===== src/rtl/hazard_forwarding_unit.sv =====
// RAW-hazard resolution for the 5-stage pipeline: registered forwarding selects, load-use stall, flush, freeze.
// Optional macro HAZARD_FORWARDING_EN enables forwarding; without it every RAW dependency stalls.
module hazard_forwarding_unit #(
  parameter int unsigned REG_ADDR_WIDTH    = 5,
  parameter int unsigned STALL_COUNT_WIDTH = 16
) (
  input  logic                         clk,
  input  logic                         reset,
  input  logic [REG_ADDR_WIDTH-1:0]    idRsInput,
  input  logic [REG_ADDR_WIDTH-1:0]    idRtInput,
  input  logic                         exRegWriteInput,
  input  logic                         exMemReadInput,
  input  logic [REG_ADDR_WIDTH-1:0]    exRegWriteRegisterInput,
  input  logic                         branchControlInput,
  input  logic                         memBusyInput,
  output logic [1:0]                   forwardingMux0Output,
  output logic [1:0]                   forwardingMux1Output,
  output logic                         stallOutput,
  output logic                         bubbleOutput,
  output logic                         flushOutput,
  output logic                         freezeOutput,
  output logic [STALL_COUNT_WIDTH-1:0] stallCountOutput
);

  localparam logic [1:0]                   SEL_RF    = 2'd0;
  localparam logic [1:0]                   SEL_MEM   = 2'd1;
  localparam logic [1:0]                   SEL_WB    = 2'd2;
  localparam logic [REG_ADDR_WIDTH-1:0]    REG_ZERO  = '0;
  localparam logic [STALL_COUNT_WIDTH-1:0] COUNT_MAX = '1;

  // Shadow of the producer that has just moved from EX into MEM
  logic                      mem_reg_write;
  logic [REG_ADDR_WIDTH-1:0] mem_dest;

  logic       ex_rs_match;
  logic       ex_rt_match;
  logic       mem_rs_match;
  logic       mem_rt_match;
  logic       hazard;
  logic [1:0] rs_sel_next;
  logic [1:0] rt_sel_next;

  // Register $0 and non-writing producers never match
  always_comb begin
    ex_rs_match  = exRegWriteInput && (exRegWriteRegisterInput != REG_ZERO) &&
                   (exRegWriteRegisterInput == idRsInput);
    ex_rt_match  = exRegWriteInput && (exRegWriteRegisterInput != REG_ZERO) &&
                   (exRegWriteRegisterInput == idRtInput);
    mem_rs_match = mem_reg_write && (mem_dest != REG_ZERO) && (mem_dest == idRsInput);
    mem_rt_match = mem_reg_write && (mem_dest != REG_ZERO) && (mem_dest == idRtInput);
  end

`ifdef HAZARD_FORWARDING_EN
  assign hazard = exMemReadInput && (ex_rs_match || ex_rt_match);

  // Newest producer wins: EX (moving to MEM) over the shadow MEM (moving to WB)
  always_comb begin
    rs_sel_next = SEL_RF;
    rt_sel_next = SEL_RF;
    if (ex_rs_match)       rs_sel_next = SEL_MEM;
    else if (mem_rs_match) rs_sel_next = SEL_WB;
    if (ex_rt_match)       rt_sel_next = SEL_MEM;
    else if (mem_rt_match) rt_sel_next = SEL_WB;
  end
`else
  logic unused_mem_read;
  assign unused_mem_read = exMemReadInput;
  assign hazard          = ex_rs_match || ex_rt_match || mem_rs_match || mem_rt_match;
  assign rs_sel_next     = SEL_RF;
  assign rt_sel_next     = SEL_RF;
`endif

  // Priority: freeze > flush > stall
  always_comb begin
    freezeOutput = memBusyInput;
    flushOutput  = branchControlInput && !memBusyInput;
    stallOutput  = hazard && !flushOutput && !memBusyInput;
    bubbleOutput = stallOutput;
  end

  always_ff @(posedge clk or posedge reset) begin
    if (reset) begin
      mem_reg_write        <= 1'b0;
      mem_dest             <= REG_ZERO;
      forwardingMux0Output <= SEL_RF;
      forwardingMux1Output <= SEL_RF;
    end else if (!memBusyInput) begin
      mem_reg_write <= exRegWriteInput;
      mem_dest      <= exRegWriteRegisterInput;
      if (flushOutput || stallOutput) begin
        forwardingMux0Output <= SEL_RF;
        forwardingMux1Output <= SEL_RF;
      end else begin
        forwardingMux0Output <= rs_sel_next;
        forwardingMux1Output <= rt_sel_next;
      end
    end
  end

  // Saturating count of stall and freeze cycles; flushes are not counted
  always_ff @(posedge clk or posedge reset) begin
    if (reset) begin
      stallCountOutput <= '0;
    end else if ((stallOutput || freezeOutput) && (stallCountOutput != COUNT_MAX)) begin
      stallCountOutput <= stallCountOutput + STALL_COUNT_WIDTH'(1);
    end
  end

endmodule


===== config.mk =====
export PLATFORM = asap7
export DESIGN_NAME = hazard_forwarding_unit
export DESIGN_NICKNAME = d
export VERILOG_FILES = /design/src/rtl/hazard_forwarding_unit.sv
export SDC_FILE = /design/constraint.sdc
export NUM_CORES = 1
export LEC_CHECK = 0
export ABC_AREA = 1
export BUFFER_PORTS_ARGS = -buffer_cell BUFx3_ASAP7_75t_R
export CAP_MARGIN = 20
export CORE_MARGIN = 1.2
export CORE_UTILIZATION = 45
export CORNER = WC
export DETAILED_ROUTE_END_ITERATION = 8
export PLACE_DENSITY = 0.68
export SYNTH_ARGS = -nofsm -noshare
export SYNTH_HDL_FRONTEND = slang
export SYNTH_SLANG_ARGS = --single-unit

===== constraint.sdc =====
# times in ps, capacitances in fF
create_clock -name clk -period 600 [get_ports clk]
set_input_delay 120 -clock clk [delete_from_list [all_inputs] [get_ports clk]]
set_output_delay 120 -clock clk [all_outputs]
set_load 1 [all_outputs]

==> out/summary.log, run 1 <==
qor: critical_path.timing_worst_setup_path_type register to primary output
qor: global_route.grt_first_pass_wirelength 807 um
qor: sta.final.period_utilization 0.953
qor: flow_run.maxCapViolations 0
qor: synth.synth_flop_cell DFFASRHQNx1
qor: routing.initialDrtViolationCount 26
qor: sta.worst_slew_margin_rel 0.528
qor: routing.dr_total_vias 1887
qor: placement.globalplace.congestion 0.516
qor: placement.dp_worst_setup_slack 102 ps
qor: clocking.tritoncts.num_buffers 3
qor: synth.netlist-cell-type-count 29
qor: synth.ys_warn_count 1
qor: power.ir_drop 0.966 mV
qor: placement.port_buffers 39
qor: synth.synthesis.instances 220
qor: clocking.clock_tree_from_tritoncts done
qor: floorplanning.die-area 113 um2
qor: synth.avg_synthesized_cell_area 0.138 um2
qor: clocking.number_of_gates_resized_after_cts 0
qor: global_route.residual_overflow_from_global_routing 0
qor: power.powerDensity 3160 nW/um2
qor: sta.timing_max_transition_violations_final 0
qor: placement.place_inst 335
qor: sta.worst_clock_skew 6.51 ps
qor: cells_and_area.insertedDiodeCount 0
qor: sta.final_tns_setup 0 ps
qor: power.power.total 0.114 mW
qor: clocking.clock_sink_count 22
qor: clocking.cts.root.buffer_cell BUFx2
qor: cells_and_area.final_cells 339
qor: routing.detail_route.vias_per_cell 5.57
qor: global_route.grt_max_degree 23
qor: sta.timing.final.ws_setup 28.0 ps
qor: floorplanning.fp.dieW 10.6 um
qor: power.leakage 376 nW
qor: cells_and_area.drive_above_1_share 0.416
qor: cells_and_area.postLayoutCoreUtil 0.565
qor: sta.setup_viol 0
qor: critical_path.worstSetupStartpointType register
qor: outcome.status finished clean
qor: sta.final.min_clock_period 572 ps
qor: routing.ant_nets 0
qor: synth.asyncSetResetFlopFracSynth 1.00
qor: critical_path.type_of_element_capturing_the_critical_path primary output
qor: routing.remaining_drc_errors 0
qor: sta.fmax 1750 MHz
qor: placement.placed_area 35.8 um2
qor: global_route.first_global_vias 1813
qor: floorplanning.start_util 0.475
qor: synth.mappedNetlistArea 30.3 um2
qor: sta.finalHoldViolCount 0
qor: critical_path.crit_arrival 452 ps
qor: clocking.quantity_of_hold_fixing_buffers_added_after_cts 0
qor: clocking.clock_tree.buffer_depth 2
qor: routing.wl_per_cell 1.42 um
qor: routing.wl 480 um
qor: critical_path.crit_required 480 ps
qor: cells_and_area.final_design_instance_area_without_fill 36.1 um2
qor: routing.drt_pass1_iterations 2
qor: floorplanning.io-pin-count 45
qor: critical_path.path_max_fanout 5
qor: synth.ys_ff_latch 22
qor: sta.grt_setup_unrepaired no
qor: clocking.cts_setup_buffers 0
qor: placement.post-dp-hpwl 398 um
qor: sta.worst_hold_slack 66.3 ps
qor: clocking.clock_latency 73 ps
qor: cells_and_area.flow.area_growth_from_synthesis 19.0%
qor: synth.synth_sequential_area_ratio 0.275
qor: clocking.htree_num_levels 1
qor: floorplanning.placement_rows 29
qor: floorplanning.dieHeight 10.6 um
qor: clocking.clk_pin_slew_worst_paths 63 ps
qor: cells_and_area.nNetsFinal 303
qor: global_route.global_route_usage_over_all_layers 0.0546
qor: hold_path.hold_path_class input pin to register
qor: floorplanning.design.core.area 63.8 um2
qor: sta.timing_worst_slew_pin_value 151 ps
==> cell usage in the layout (no fill, tap or decap), drive strengths merged <==
cell type,n
XNOR2,12
AND3,1
BUF,47
TIEHI,22
NOR2,28
NAND2,37
NOR3,3
OAI21,21
TIELO,4
AO21,7
NAND3,7
OR3,1
INV,32
XOR2,28
AOI21,5
DFFASRHQN,22
AND2,3
AND4,1
==> report_power, final <==
part	internal [mW]	total, mW	switching [mW]
clock network	0.00466	0.0157	0.0111
logic	0.0305	0.0596	0.0287
registers	0.0322	0.0387	0.00648
total	0.0674	0.114	0.0463
==> layout make-up <==
cell class,count,area [um2]
fill,373,27.8
multi-input combinational,154,19.4
sequential,22,8.34
timing repair buffer,44,3.82
tap,58,1.69
inverter,31,1.44
tie,26,1.14
clock buffer,3,0.219
clock inverter,1,0.0729
==> registers in the layout (all words and copies together) (netlist names) <==
name,cells
stallCountOutput,16
mem_reg_write,1
mem_dest,5
==> cells by family (layout without fill, tap and decap cells) <==
family,count (synthesis),after routing,share of synthesized area
xor+xnor,40,40,0.213
buf+inv,42,79,0.0837
compound gates,33,33,0.120
flops,22,22,0.275
simple gates,81,81,0.306
other cells,2,26,0.00288
==> critical path: stages, from the launching register on <==
cell	delay, ps
DFFASRHQNx1	147
XOR2x1	59
NAND2x2	27
NOR2x1	22
NAND2x1	19
AOI21x1	17
OAI21x1	25
INVx1	27
BUFx3	34
==> layer usage <==
metal | share of wire | wire, um | global-route usage | up-vias
M1 | - | - | - | 752
M2 | 0.38 | 180 | 0.117 | 1022
M4 | 0.079 | 38 | 0.0195 | 28
M3 | 0.48 | 231 | 0.109 | 85
M6 | 0 | 0 | 0 | 0
M7 | 0 | 0 | 0 | -
M5 | 0.063 | 30 | 0.0202 | 0
==> cells in the mapped netlist (2+ instances only) <==
cell / count / area share
BUFx2: 7 / 0.017
NOR3x1: 2 / 0.011
AO21x1: 7 / 0.020
XOR2x2: 27 / 0.14
NAND3x1: 6 / 0.032
NAND2x1: 18 / 0.052
XNOR2x2: 11 / 0.058
BUFx3: 2 / 0.0058
NAND2x2: 19 / 0.091
NOR2x1: 27 / 0.078
AND2x2: 3 / 0.0087
DFFASRHQNx1: 22 / 0.28
INVx2: 4 / 0.0077
AOI21x1: 5 / 0.019
OAI21x1: 21 / 0.081
INVx1: 26 / 0.038
==> final timing paths <==
kind | from | end | slack [ps] | cells past startpoint
hold reg to reg | stallCountOutput[14] | stallCountOutput[14] | 81 | 1
hold / removal | exRegWriteInput | mem_reg_write | 66 | 2
max in group asynchronous | reset | mem_dest[0] | 465 | 3
setup reg to reg | mem_dest[1] | stallCountOutput[11] | 115 | 9
setup / recovery | mem_dest[1] | stallOutput | 28 | 8
min in group asynchronous | reset | stallCountOutput[15] | 93 | 3
Power figures use the tool's default switching activity.
==> run 2: changes to the inputs <==
--- a/config.mk
+++ b/config.mk
@@ -6,13 +6,12 @@
 export NUM_CORES = 1
 export LEC_CHECK = 0
 export ABC_AREA = 1
-export BUFFER_PORTS_ARGS = -buffer_cell BUFx3_ASAP7_75t_R
 export CAP_MARGIN = 20
 export CORE_MARGIN = 1.2
 export CORE_UTILIZATION = 45
 export CORNER = WC
 export DETAILED_ROUTE_END_ITERATION = 8
-export PLACE_DENSITY = 0.68
+export DONT_BUFFER_PORTS = 1
 export SYNTH_ARGS = -nofsm -noshare
 export SYNTH_HDL_FRONTEND = slang
 export SYNTH_SLANG_ARGS = --single-unit
==> constraint.sdc (replaced) <==
# times in ps, capacitances in fF
create_clock -name clk -period 580 [get_ports clk]
set_input_delay 116 -clock clk [delete_from_list [all_inputs] [get_ports clk]]
set_output_delay 116 -clock clk [all_outputs]
set_load 1 [all_outputs]
==> out/summary.log, run 2 (synthesized netlist as in run 1, its figures left out) <==
qor: routing.route.top_layer_used M5 [unchanged]
qor: hold_path.hold_start memBusyInput [was exRegWriteInput]
qor: routing.dr_total_vias 1708 [was 1887]
qor: critical_path.crit_slowest_cell DFFASRHQNx1 [unchanged]
qor: cells_and_area.regs_by_ff_count stallCountOutput x16, mem_dest x5, mem_reg_write x1 [unchanged]
qor: hold_path.hold_path_class input pin to register [unchanged]
qor: cells_and_area.nNetsFinal 266 [was 303]
qor: routing.routedLengthm2 192 um [was 180 um]
qor: critical_path.crit_path_launch mem_dest[1] [unchanged]
qor: clocking.cts.root.buffer_cell BUFx2 [unchanged]
qor: hold_path.hold_end stallCountOutput[14] [was mem_reg_write]
qor: flow_run.maxCapViolations 0 [unchanged]
qor: cells_and_area.drive_above_1_share 0.325 [was 0.416]
qor: clocking.clk_pin_slew_worst_paths 60 ps [was 63 ps]
qor: global_route.grt_first_pass_wirelength 791 um [was 807 um]
qor: critical_path.critPathTopFamily flip-flops [unchanged]
qor: critical_path.reg2regPathDepth 10 [was 9]
qor: floorplanning.dieHeight 10.6 um [unchanged]
qor: global_route.grt_max_degree 23 [unchanged]
qor: cells_and_area.seq_area 8.34 um2 [unchanged]
qor: critical_path.timing_worst_setup_path_type register to primary output [unchanged]
qor: sta.finalHoldViolCount 0 [unchanged]
qor: cells_and_area.insertedDiodeCount 0 [unchanged]
qor: power.powerDensity 3230 nW/um2 [was 3160 nW/um2]
qor: critical_path.crit_chain XOR2x1 -> NAND2x2 -> NOR2x1 -> NAND2x1 -> AOI21x1 -> OAI21x1 -> INVx1 [was XOR2x1 -> NAND2x2 -> NOR2x1 -> NAND2x1 -> AOI21x1 -> OAI21x1 -> INVx1 -> BUFx3]
qor: sta.final_tns_setup 0 ps [unchanged]
qor: routing.wl 479 um [was 480 um]
qor: power.ir_drop 0.746 mV [was 0.966 mV]
qor: routing.remaining_drc_errors 0 [unchanged]
qor: routing.initialDrtViolationCount 30 [was 26]
qor: routing.wl_m3 206 um [was 231 um]
qor: placement.globalplace.congestion 0.522 [was 0.516]
qor: cells_and_area.layout.cells.most_common_list 27 x NOR2x1, 27 x XOR2x2, 26 x INVx1 [was 39 x BUFx3, 27 x NOR2x1, 27 x XOR2x2]
qor: routing.detail_route.vias_per_cell 5.67 [was 5.57]
qor: sta.setup_viol 0 [unchanged]
qor: sta.worst_clock_skew 9.41 ps [was 6.51 ps]
qor: critical_path.critical_path.max_stage_delay 146 ps [was 147 ps]
qor: clocking.cts_setup_buffers 0 [unchanged]
qor: global_route.global_route_usage_over_all_layers 0.0551 [was 0.0546]
qor: routing.ant_nets 0 [unchanged]
qor: placement.placed_area 32.5 um2 [was 35.8 um2]
qor: critical_path.timing.critical_path.buf_inv 1 [was 2]
qor: global_route.first_global_vias 1632 [was 1813]
qor: routing.drt_pass1_iterations 2 [unchanged]
qor: hold_path.whs_path_depth 2 [unchanged]
qor: cells_and_area.multiInputGateArea 19.4 um2 [unchanged]
qor: sta.final.period_utilization 0.924
qor: routing.m4RoutedLength 44 um [was 38 um]
qor: clocking.number_of_gates_resized_after_cts 0 [unchanged]
qor: clocking.clock_sink_count 22 [unchanged]
qor: cells_and_area.regMostFlops stallCountOutput [unchanged]
qor: placement.port_buffers 0 [was 39]
qor: critical_path.crit_arrival 420 ps [was 452 ps]
qor: clocking.tritoncts.num_buffers 3 [unchanged]
qor: routing.wl_per_cell 1.59 um [was 1.42 um]
qor: sta.fmax 1870 MHz
qor: critical_path.type_of_element_capturing_the_critical_path primary output [unchanged]
qor: sta.timing_max_transition_violations_final 0 [unchanged]
qor: critical_path.regToRegEndpoint stallCountOutput[11] [unchanged]
qor: critical_path.setup.reg_to_reg.worst_slack 81 ps [was 115 ps]
qor: power.power.total 0.106 mW [was 0.114 mW]
qor: cells_and_area.largest_register_ffs 16 [unchanged]
qor: clocking.htree_num_levels 1 [unchanged]
qor: clocking.quantity_of_hold_fixing_buffers_added_after_cts 0 [unchanged]
qor: floorplanning.placement_rows 29 [unchanged]
qor: global_route.residual_overflow_from_global_routing 0 [unchanged]
qor: critical_path.crit-reg2reg-launch mem_dest[1] [unchanged]
qor: floorplanning.fp.dieW 10.6 um [unchanged]
qor: sta.grt_setup_unrepaired no [unchanged]
qor: placement.post-dp-hpwl 399 um [was 398 um]
qor: critical_path.worstSetupStartpointType register [unchanged]
qor: critical_path.path_max_fanout 5 [unchanged]
qor: floorplanning.design.core.area 63.8 um2 [unchanged]
qor: cells_and_area.flow.area_growth_from_synthesis 7.89% [was 19.0%]
qor: clocking.clock_latency 72 ps [was 73 ps]
qor: clocking.clock_tree.buffer_depth 2 [unchanged]
qor: power.leakage 296 nW [was 376 nW]
qor: cells_and_area.fillerInstances 365 [was 373]
qor: sta.timing_worst_slew_pin_value 153 ps [was 151 ps]
qor: critical_path.crit_required 464 ps [was 480 ps]
qor: floorplanning.die-area 113 um2 [unchanged]
qor: cells_and_area.final_design_instance_area_without_fill 32.7 um2 [was 36.1 um2]
qor: outcome.status finished clean [unchanged]
qor: floorplanning.io-pin-count 45 [unchanged]
qor: sta.worst_slew_margin_rel 0.523 [was 0.528]
qor: clocking.clock_tree_from_tritoncts done [unchanged]
qor: sta.final.min_clock_period 536 ps
qor: floorplanning.start_util 0.475 [unchanged]
[run 2: cell count changes in the layout (fill, tap and decap cells not counted)]
| cell | delta |
|---|---|
| BUFx3 | -38 |
| BUFx2 | +2 |
| BUFx5 | -1 |
| INVx3 | -1 |
[run 2: worst max-delay path by stage]
stage                           endpoint  slack, ps  cells past startpoint
floorplan                    stallOutput        125                      8
global placement    stallCountOutput[11]         79                     10
detailed placement  stallCountOutput[12]         76                     10
CTS                         bubbleOutput         37                      7
global route                bubbleOutput         17                      7
finish                      bubbleOutput         44                      7
[run 2: metal layers]
metal / global-route usage / vias up
M1: - / 679
M2: 0.128 / 922
M3: 0.0995 / 80
M4: 0.0238 / 27
M5: 0.0195 / 0
M6: 0 / 0
M7: 0 / -
[run 2: layout make-up]
| type | count | share of cell area |
|---|---|---|
| multi-input combinational | 154 | 0.592 |
| tap | 58 | 0.0517 |
| clock buffer | 3 | 0.00668 |
| sequential | 22 | 0.255 |
| tie | 26 | 0.0348 |
| inverter | 31 | 0.0441 |
| timing repair buffer | 7 | 0.0160 |
[run 2: where the power goes]
part / switching, mW / internal (mW) / leakage [nW]
clock: 0.0103 / 0.00421 / 2.83
combinational: 0.0264 / 0.0244 / 246
sequential: 0.00670 / 0.0333 / 46.8
total: 0.0434 / 0.0619 / 296
[run 2: stage by stage]
stage,hold WS [ps],std cells,setup WS (ps),utilization
finish,34.6,301,44.0,0.512
CTS,33.4,301,37.4,0.512
floorplan,78.7,244,125,-
global route,30.1,301,17.4,0.512
detailed placement,83.5,298,76.0,0.509
global placement,82.4,298,78.5,0.509
==> run 3: changes to the inputs <==
--- a/config.mk
+++ b/config.mk
@@ -7,11 +7,14 @@
 export LEC_CHECK = 0
 export ABC_AREA = 1
 export CAP_MARGIN = 20
+export CELL_PAD_IN_SITES_DETAIL_PLACEMENT = 0
+export CELL_PAD_IN_SITES_GLOBAL_PLACEMENT = 1
 export CORE_MARGIN = 1.2
 export CORE_UTILIZATION = 45
 export CORNER = WC
 export DETAILED_ROUTE_END_ITERATION = 8
 export DONT_BUFFER_PORTS = 1
+export PLACE_DENSITY_LB_ADDON = 0.1
 export SYNTH_ARGS = -nofsm -noshare
 export SYNTH_HDL_FRONTEND = slang
 export SYNTH_SLANG_ARGS = --single-unit
==> out/summary.log, run 3 (synthesized netlist as in run 1, its figures left out) <==
qor: clocking.clock_sink_count 22 [unchanged]
qor: flow_run.maxCapViolations 0 [unchanged]
qor: clocking.htree_num_levels 1 [unchanged]
qor: critical_path.timing_worst_setup_path_type register to primary output [unchanged]
qor: routing.initialDrtViolationCount 3 [was 30]
qor: routing.wl_m3 195 um [was 206 um]
qor: placement.globalplace.congestion 0.543 [was 0.522]
qor: critical_path.critical_path.max_stage_delay 148 ps [was 146 ps]
qor: routing.dr_total_vias 1711 [was 1708]
qor: routing.wl_per_cell 1.61 um [was 1.59 um]
qor: clocking.cts_setup_buffers 0 [unchanged]
qor: routing.ant_nets 0 [unchanged]
qor: global_route.residual_overflow_from_global_routing 0 [unchanged]
qor: cells_and_area.regMostFlops stallCountOutput [unchanged]
qor: global_route.grt_first_pass_wirelength 810 um [was 791 um]
qor: routing.route.top_layer_used M5 [unchanged]
qor: placement.post-dp-hpwl 403 um [was 399 um]
qor: sta.grt_setup_unrepaired no [unchanged]
qor: power.ir_drop 1.21 mV [was 0.746 mV]
qor: sta.timing_max_transition_violations_final 0 [unchanged]
qor: power.power_frac_seq 0.359 [was 0.379]
qor: routing.drt_pass1_iterations 2 [unchanged]
qor: outcome.status finished clean [unchanged]
qor: clocking.clock_latency 72 ps [about the same]
qor: clocking.quantity_of_hold_fixing_buffers_added_after_cts 0 [unchanged]
qor: clocking.tritoncts.num_buffers 3 [unchanged]
qor: floorplanning.placement_rows 29 [unchanged]
qor: power.powerDensity 3350 nW/um2 [was 3230 nW/um2]
qor: sta.timing_worst_slew_pin_value 156 ps [was 153 ps]
qor: clocking.clock_tree.buffer_depth 2 [unchanged]
qor: power.leakage 304 nW [was 296 nW]
qor: power.power.internal 0.0669 mW [was 0.0619 mW]
qor: clocking.clock_tree_from_tritoncts done [unchanged]
qor: global_route.global_route_usage_over_all_layers 0.0562 [was 0.0551]
qor: power.pwr-share-clk 0.175 [was 0.137]
qor: routing.m4RoutedLength 59 um [was 44 um]
qor: cells_and_area.largest_register_ffs 16 [unchanged]
qor: global_route.grt_max_degree 14 [was 23]
qor: sta.setup_viol 0 [unchanged]
qor: cells_and_area.flow.area_growth_from_synthesis 9.14% [was 7.89%]
qor: sta.worst_clock_skew 7.07 ps [was 9.41 ps]
qor: global_route.first_global_vias 1610 [was 1632]
qor: cells_and_area.regs_by_ff_count stallCountOutput x16, mem_dest x5, mem_reg_write x1 [unchanged]
qor: placement.place_inst 298 [unchanged]
qor: sta.fmax 1840 MHz [was 1870 MHz]
qor: power.combPwrFrac 0.465 [was 0.483]
qor: cells_and_area.nNetsFinal 266 [unchanged]
qor: sta.worst_slew_margin_rel 0.513 [was 0.523]
qor: critical_path.path_max_fanout 5 [unchanged]
qor: critical_path.worstSetupStartpointType register [unchanged]
qor: power.power.net_switching 0.0439 mW [was 0.0434 mW]
qor: cells_and_area.final_cells 302 [was 301]
qor: sta.finalHoldViolCount 0 [unchanged]
qor: power.p_sw_frac 0.395 [was 0.411]
qor: floorplanning.io-pin-count 45 [unchanged]
qor: power.power.total 0.111 mW [was 0.106 mW]
qor: cells_and_area.insertedDiodeCount 0 [unchanged]
qor: routing.routedLengthm2 201 um [was 192 um]
qor: routing.wl 486 um [was 479 um]
qor: routing.detail_route.vias_per_cell 5.67 [about the same]
qor: hold_path.hold_path_class input pin to register [unchanged]
qor: sta.final.min_clock_period 543 ps [was 536 ps]
qor: critical_path.crit_arrival 427 ps [was 420 ps]
qor: placement.port_buffers 0 [unchanged]
qor: sta.timing.final.ws_setup 36.7 ps [was 44.0 ps]
qor: routing.remaining_drc_errors 0 [unchanged]
qor: critical_path.type_of_element_capturing_the_critical_path primary output [unchanged]
qor: cells_and_area.layout.cells.most_common_list 27 x NOR2x1, 27 x XOR2x2, 26 x INVx1 [unchanged]
qor: clocking.number_of_gates_resized_after_cts 0 [unchanged]
qor: critical_path.crit_required 464 ps [about the same]
qor: sta.final_tns_setup 0 ps [unchanged]
qor: floorplanning.fp.dieW 10.6 um [unchanged]
qor: critical_path.crit_chain XOR2x1 -> NAND2x2 -> NOR2x1 -> NAND2x1 -> AOI21x1 -> OAI21x1 -> INVx1 [unchanged]
qor: sta.final.period_utilization 0.937 [was 0.924]
qor: cells_and_area.fillerInstances 368 [was 365]
qor: critical_path.crit_slowest_cell DFFASRHQNx1 [unchanged]
qor: floorplanning.dieHeight 10.6 um [unchanged]
qor: placement.dp_worst_setup_slack 72.1 ps [was 76.0 ps]
qor: floorplanning.start_util 0.475 [unchanged]
qor: floorplanning.design.core.area 63.8 um2 [unchanged]
qor: clocking.clk_pin_slew_worst_paths 59 ps [was 60 ps]
qor: floorplanning.die-area 113 um2 [unchanged]
qor: clocking.cts.root.buffer_cell BUFx2 [unchanged]
qor: critical_path.timing.critical_path.buf_inv 1 [unchanged]
qor: cells_and_area.drive_above_1_share 0.328 [was 0.325]
qor: critical_path.critPathTopFamily flip-flops [unchanged]
[run 3: cell count changes in the layout (fill, tap and decap cells not counted)]
cell and change:
BUFx2 -2, BUFx8 +1, BUFx6f +3, BUFx3 -1
[run 3: routing by layer]
metal	vias up	GRT usage
M1	680	-
M7	-	0
M6	0	0
M5	0	0.0142
M3	73	0.0945
M4	24	0.0325
M2	934	0.136
[run 3: worst register-to-register path, stage by stage (launching register included)]
cell and delay, ps:
DFFASRHQNx1 144, XOR2x1 60, NAND2x2 23, NOR2x1 21
NAND2x1 16, AOI21x1 21, OAI21x1 21, AOI21x1 78
BUFx2 67, NAND2x2 18, NAND2x2 15
[run 3: cell type report]
class | count | area [um2] | share of cell area
inverters | 31 | 1.44 | 0.0436
repair buffers | 7 | 0.729 | 0.0220
multi-input cells | 154 | 19.4 | 0.585
tie cells | 26 | 1.14 | 0.0344
flip-flops and latches | 22 | 8.34 | 0.252
clock buffers | 4 | 0.394 | 0.0119
well taps | 58 | 1.69 | 0.0511
[run 3: worst paths after layout]
path	start	end	slack, ps	cells after the start
setup / recovery	mem_dest[1]	stallOutput	37	7
hold / removal	memBusyInput	stallCountOutput[14]	36	2
max in group asynchronous	reset	stallCountOutput[1]	413	2
setup reg to reg	mem_dest[1]	stallCountOutput[12]	69	10
min in group asynchronous	reset	mem_dest[3]	39	1
hold reg to reg	stallCountOutput[14]	stallCountOutput[14]	81	1
[run 3: power groups by stage]
stage / combinational [mW] / clock (mW) / sequential (mW)
global route: 0.0550 / 0.0211 / 0.0405
floorplan: 0.0498 / 0 / 0.0399
detailed placement: 0.0521 / 0 / 0.0409
finish: 0.0517 / 0.0195 / 0.0399
global placement: 0.0521 / 0 / 0.0408
CTS: 0.0523 / 0.0200 / 0.0400
[run 3: stage by stage]
step / utilization / area [um2] / hold WS [ps]
2_1_floorplan: - / 31.4 / 78.7
3_3_place_gp: 0.512 / 32.7 / 82.4
3_5_place_dp: 0.512 / 32.7 / 83.3
4_1_cts: 0.518 / 33.1 / 32.5
5_1_grt: 0.518 / 33.1 / 29.5
6_report: 0.518 / 33.1 / 35.8
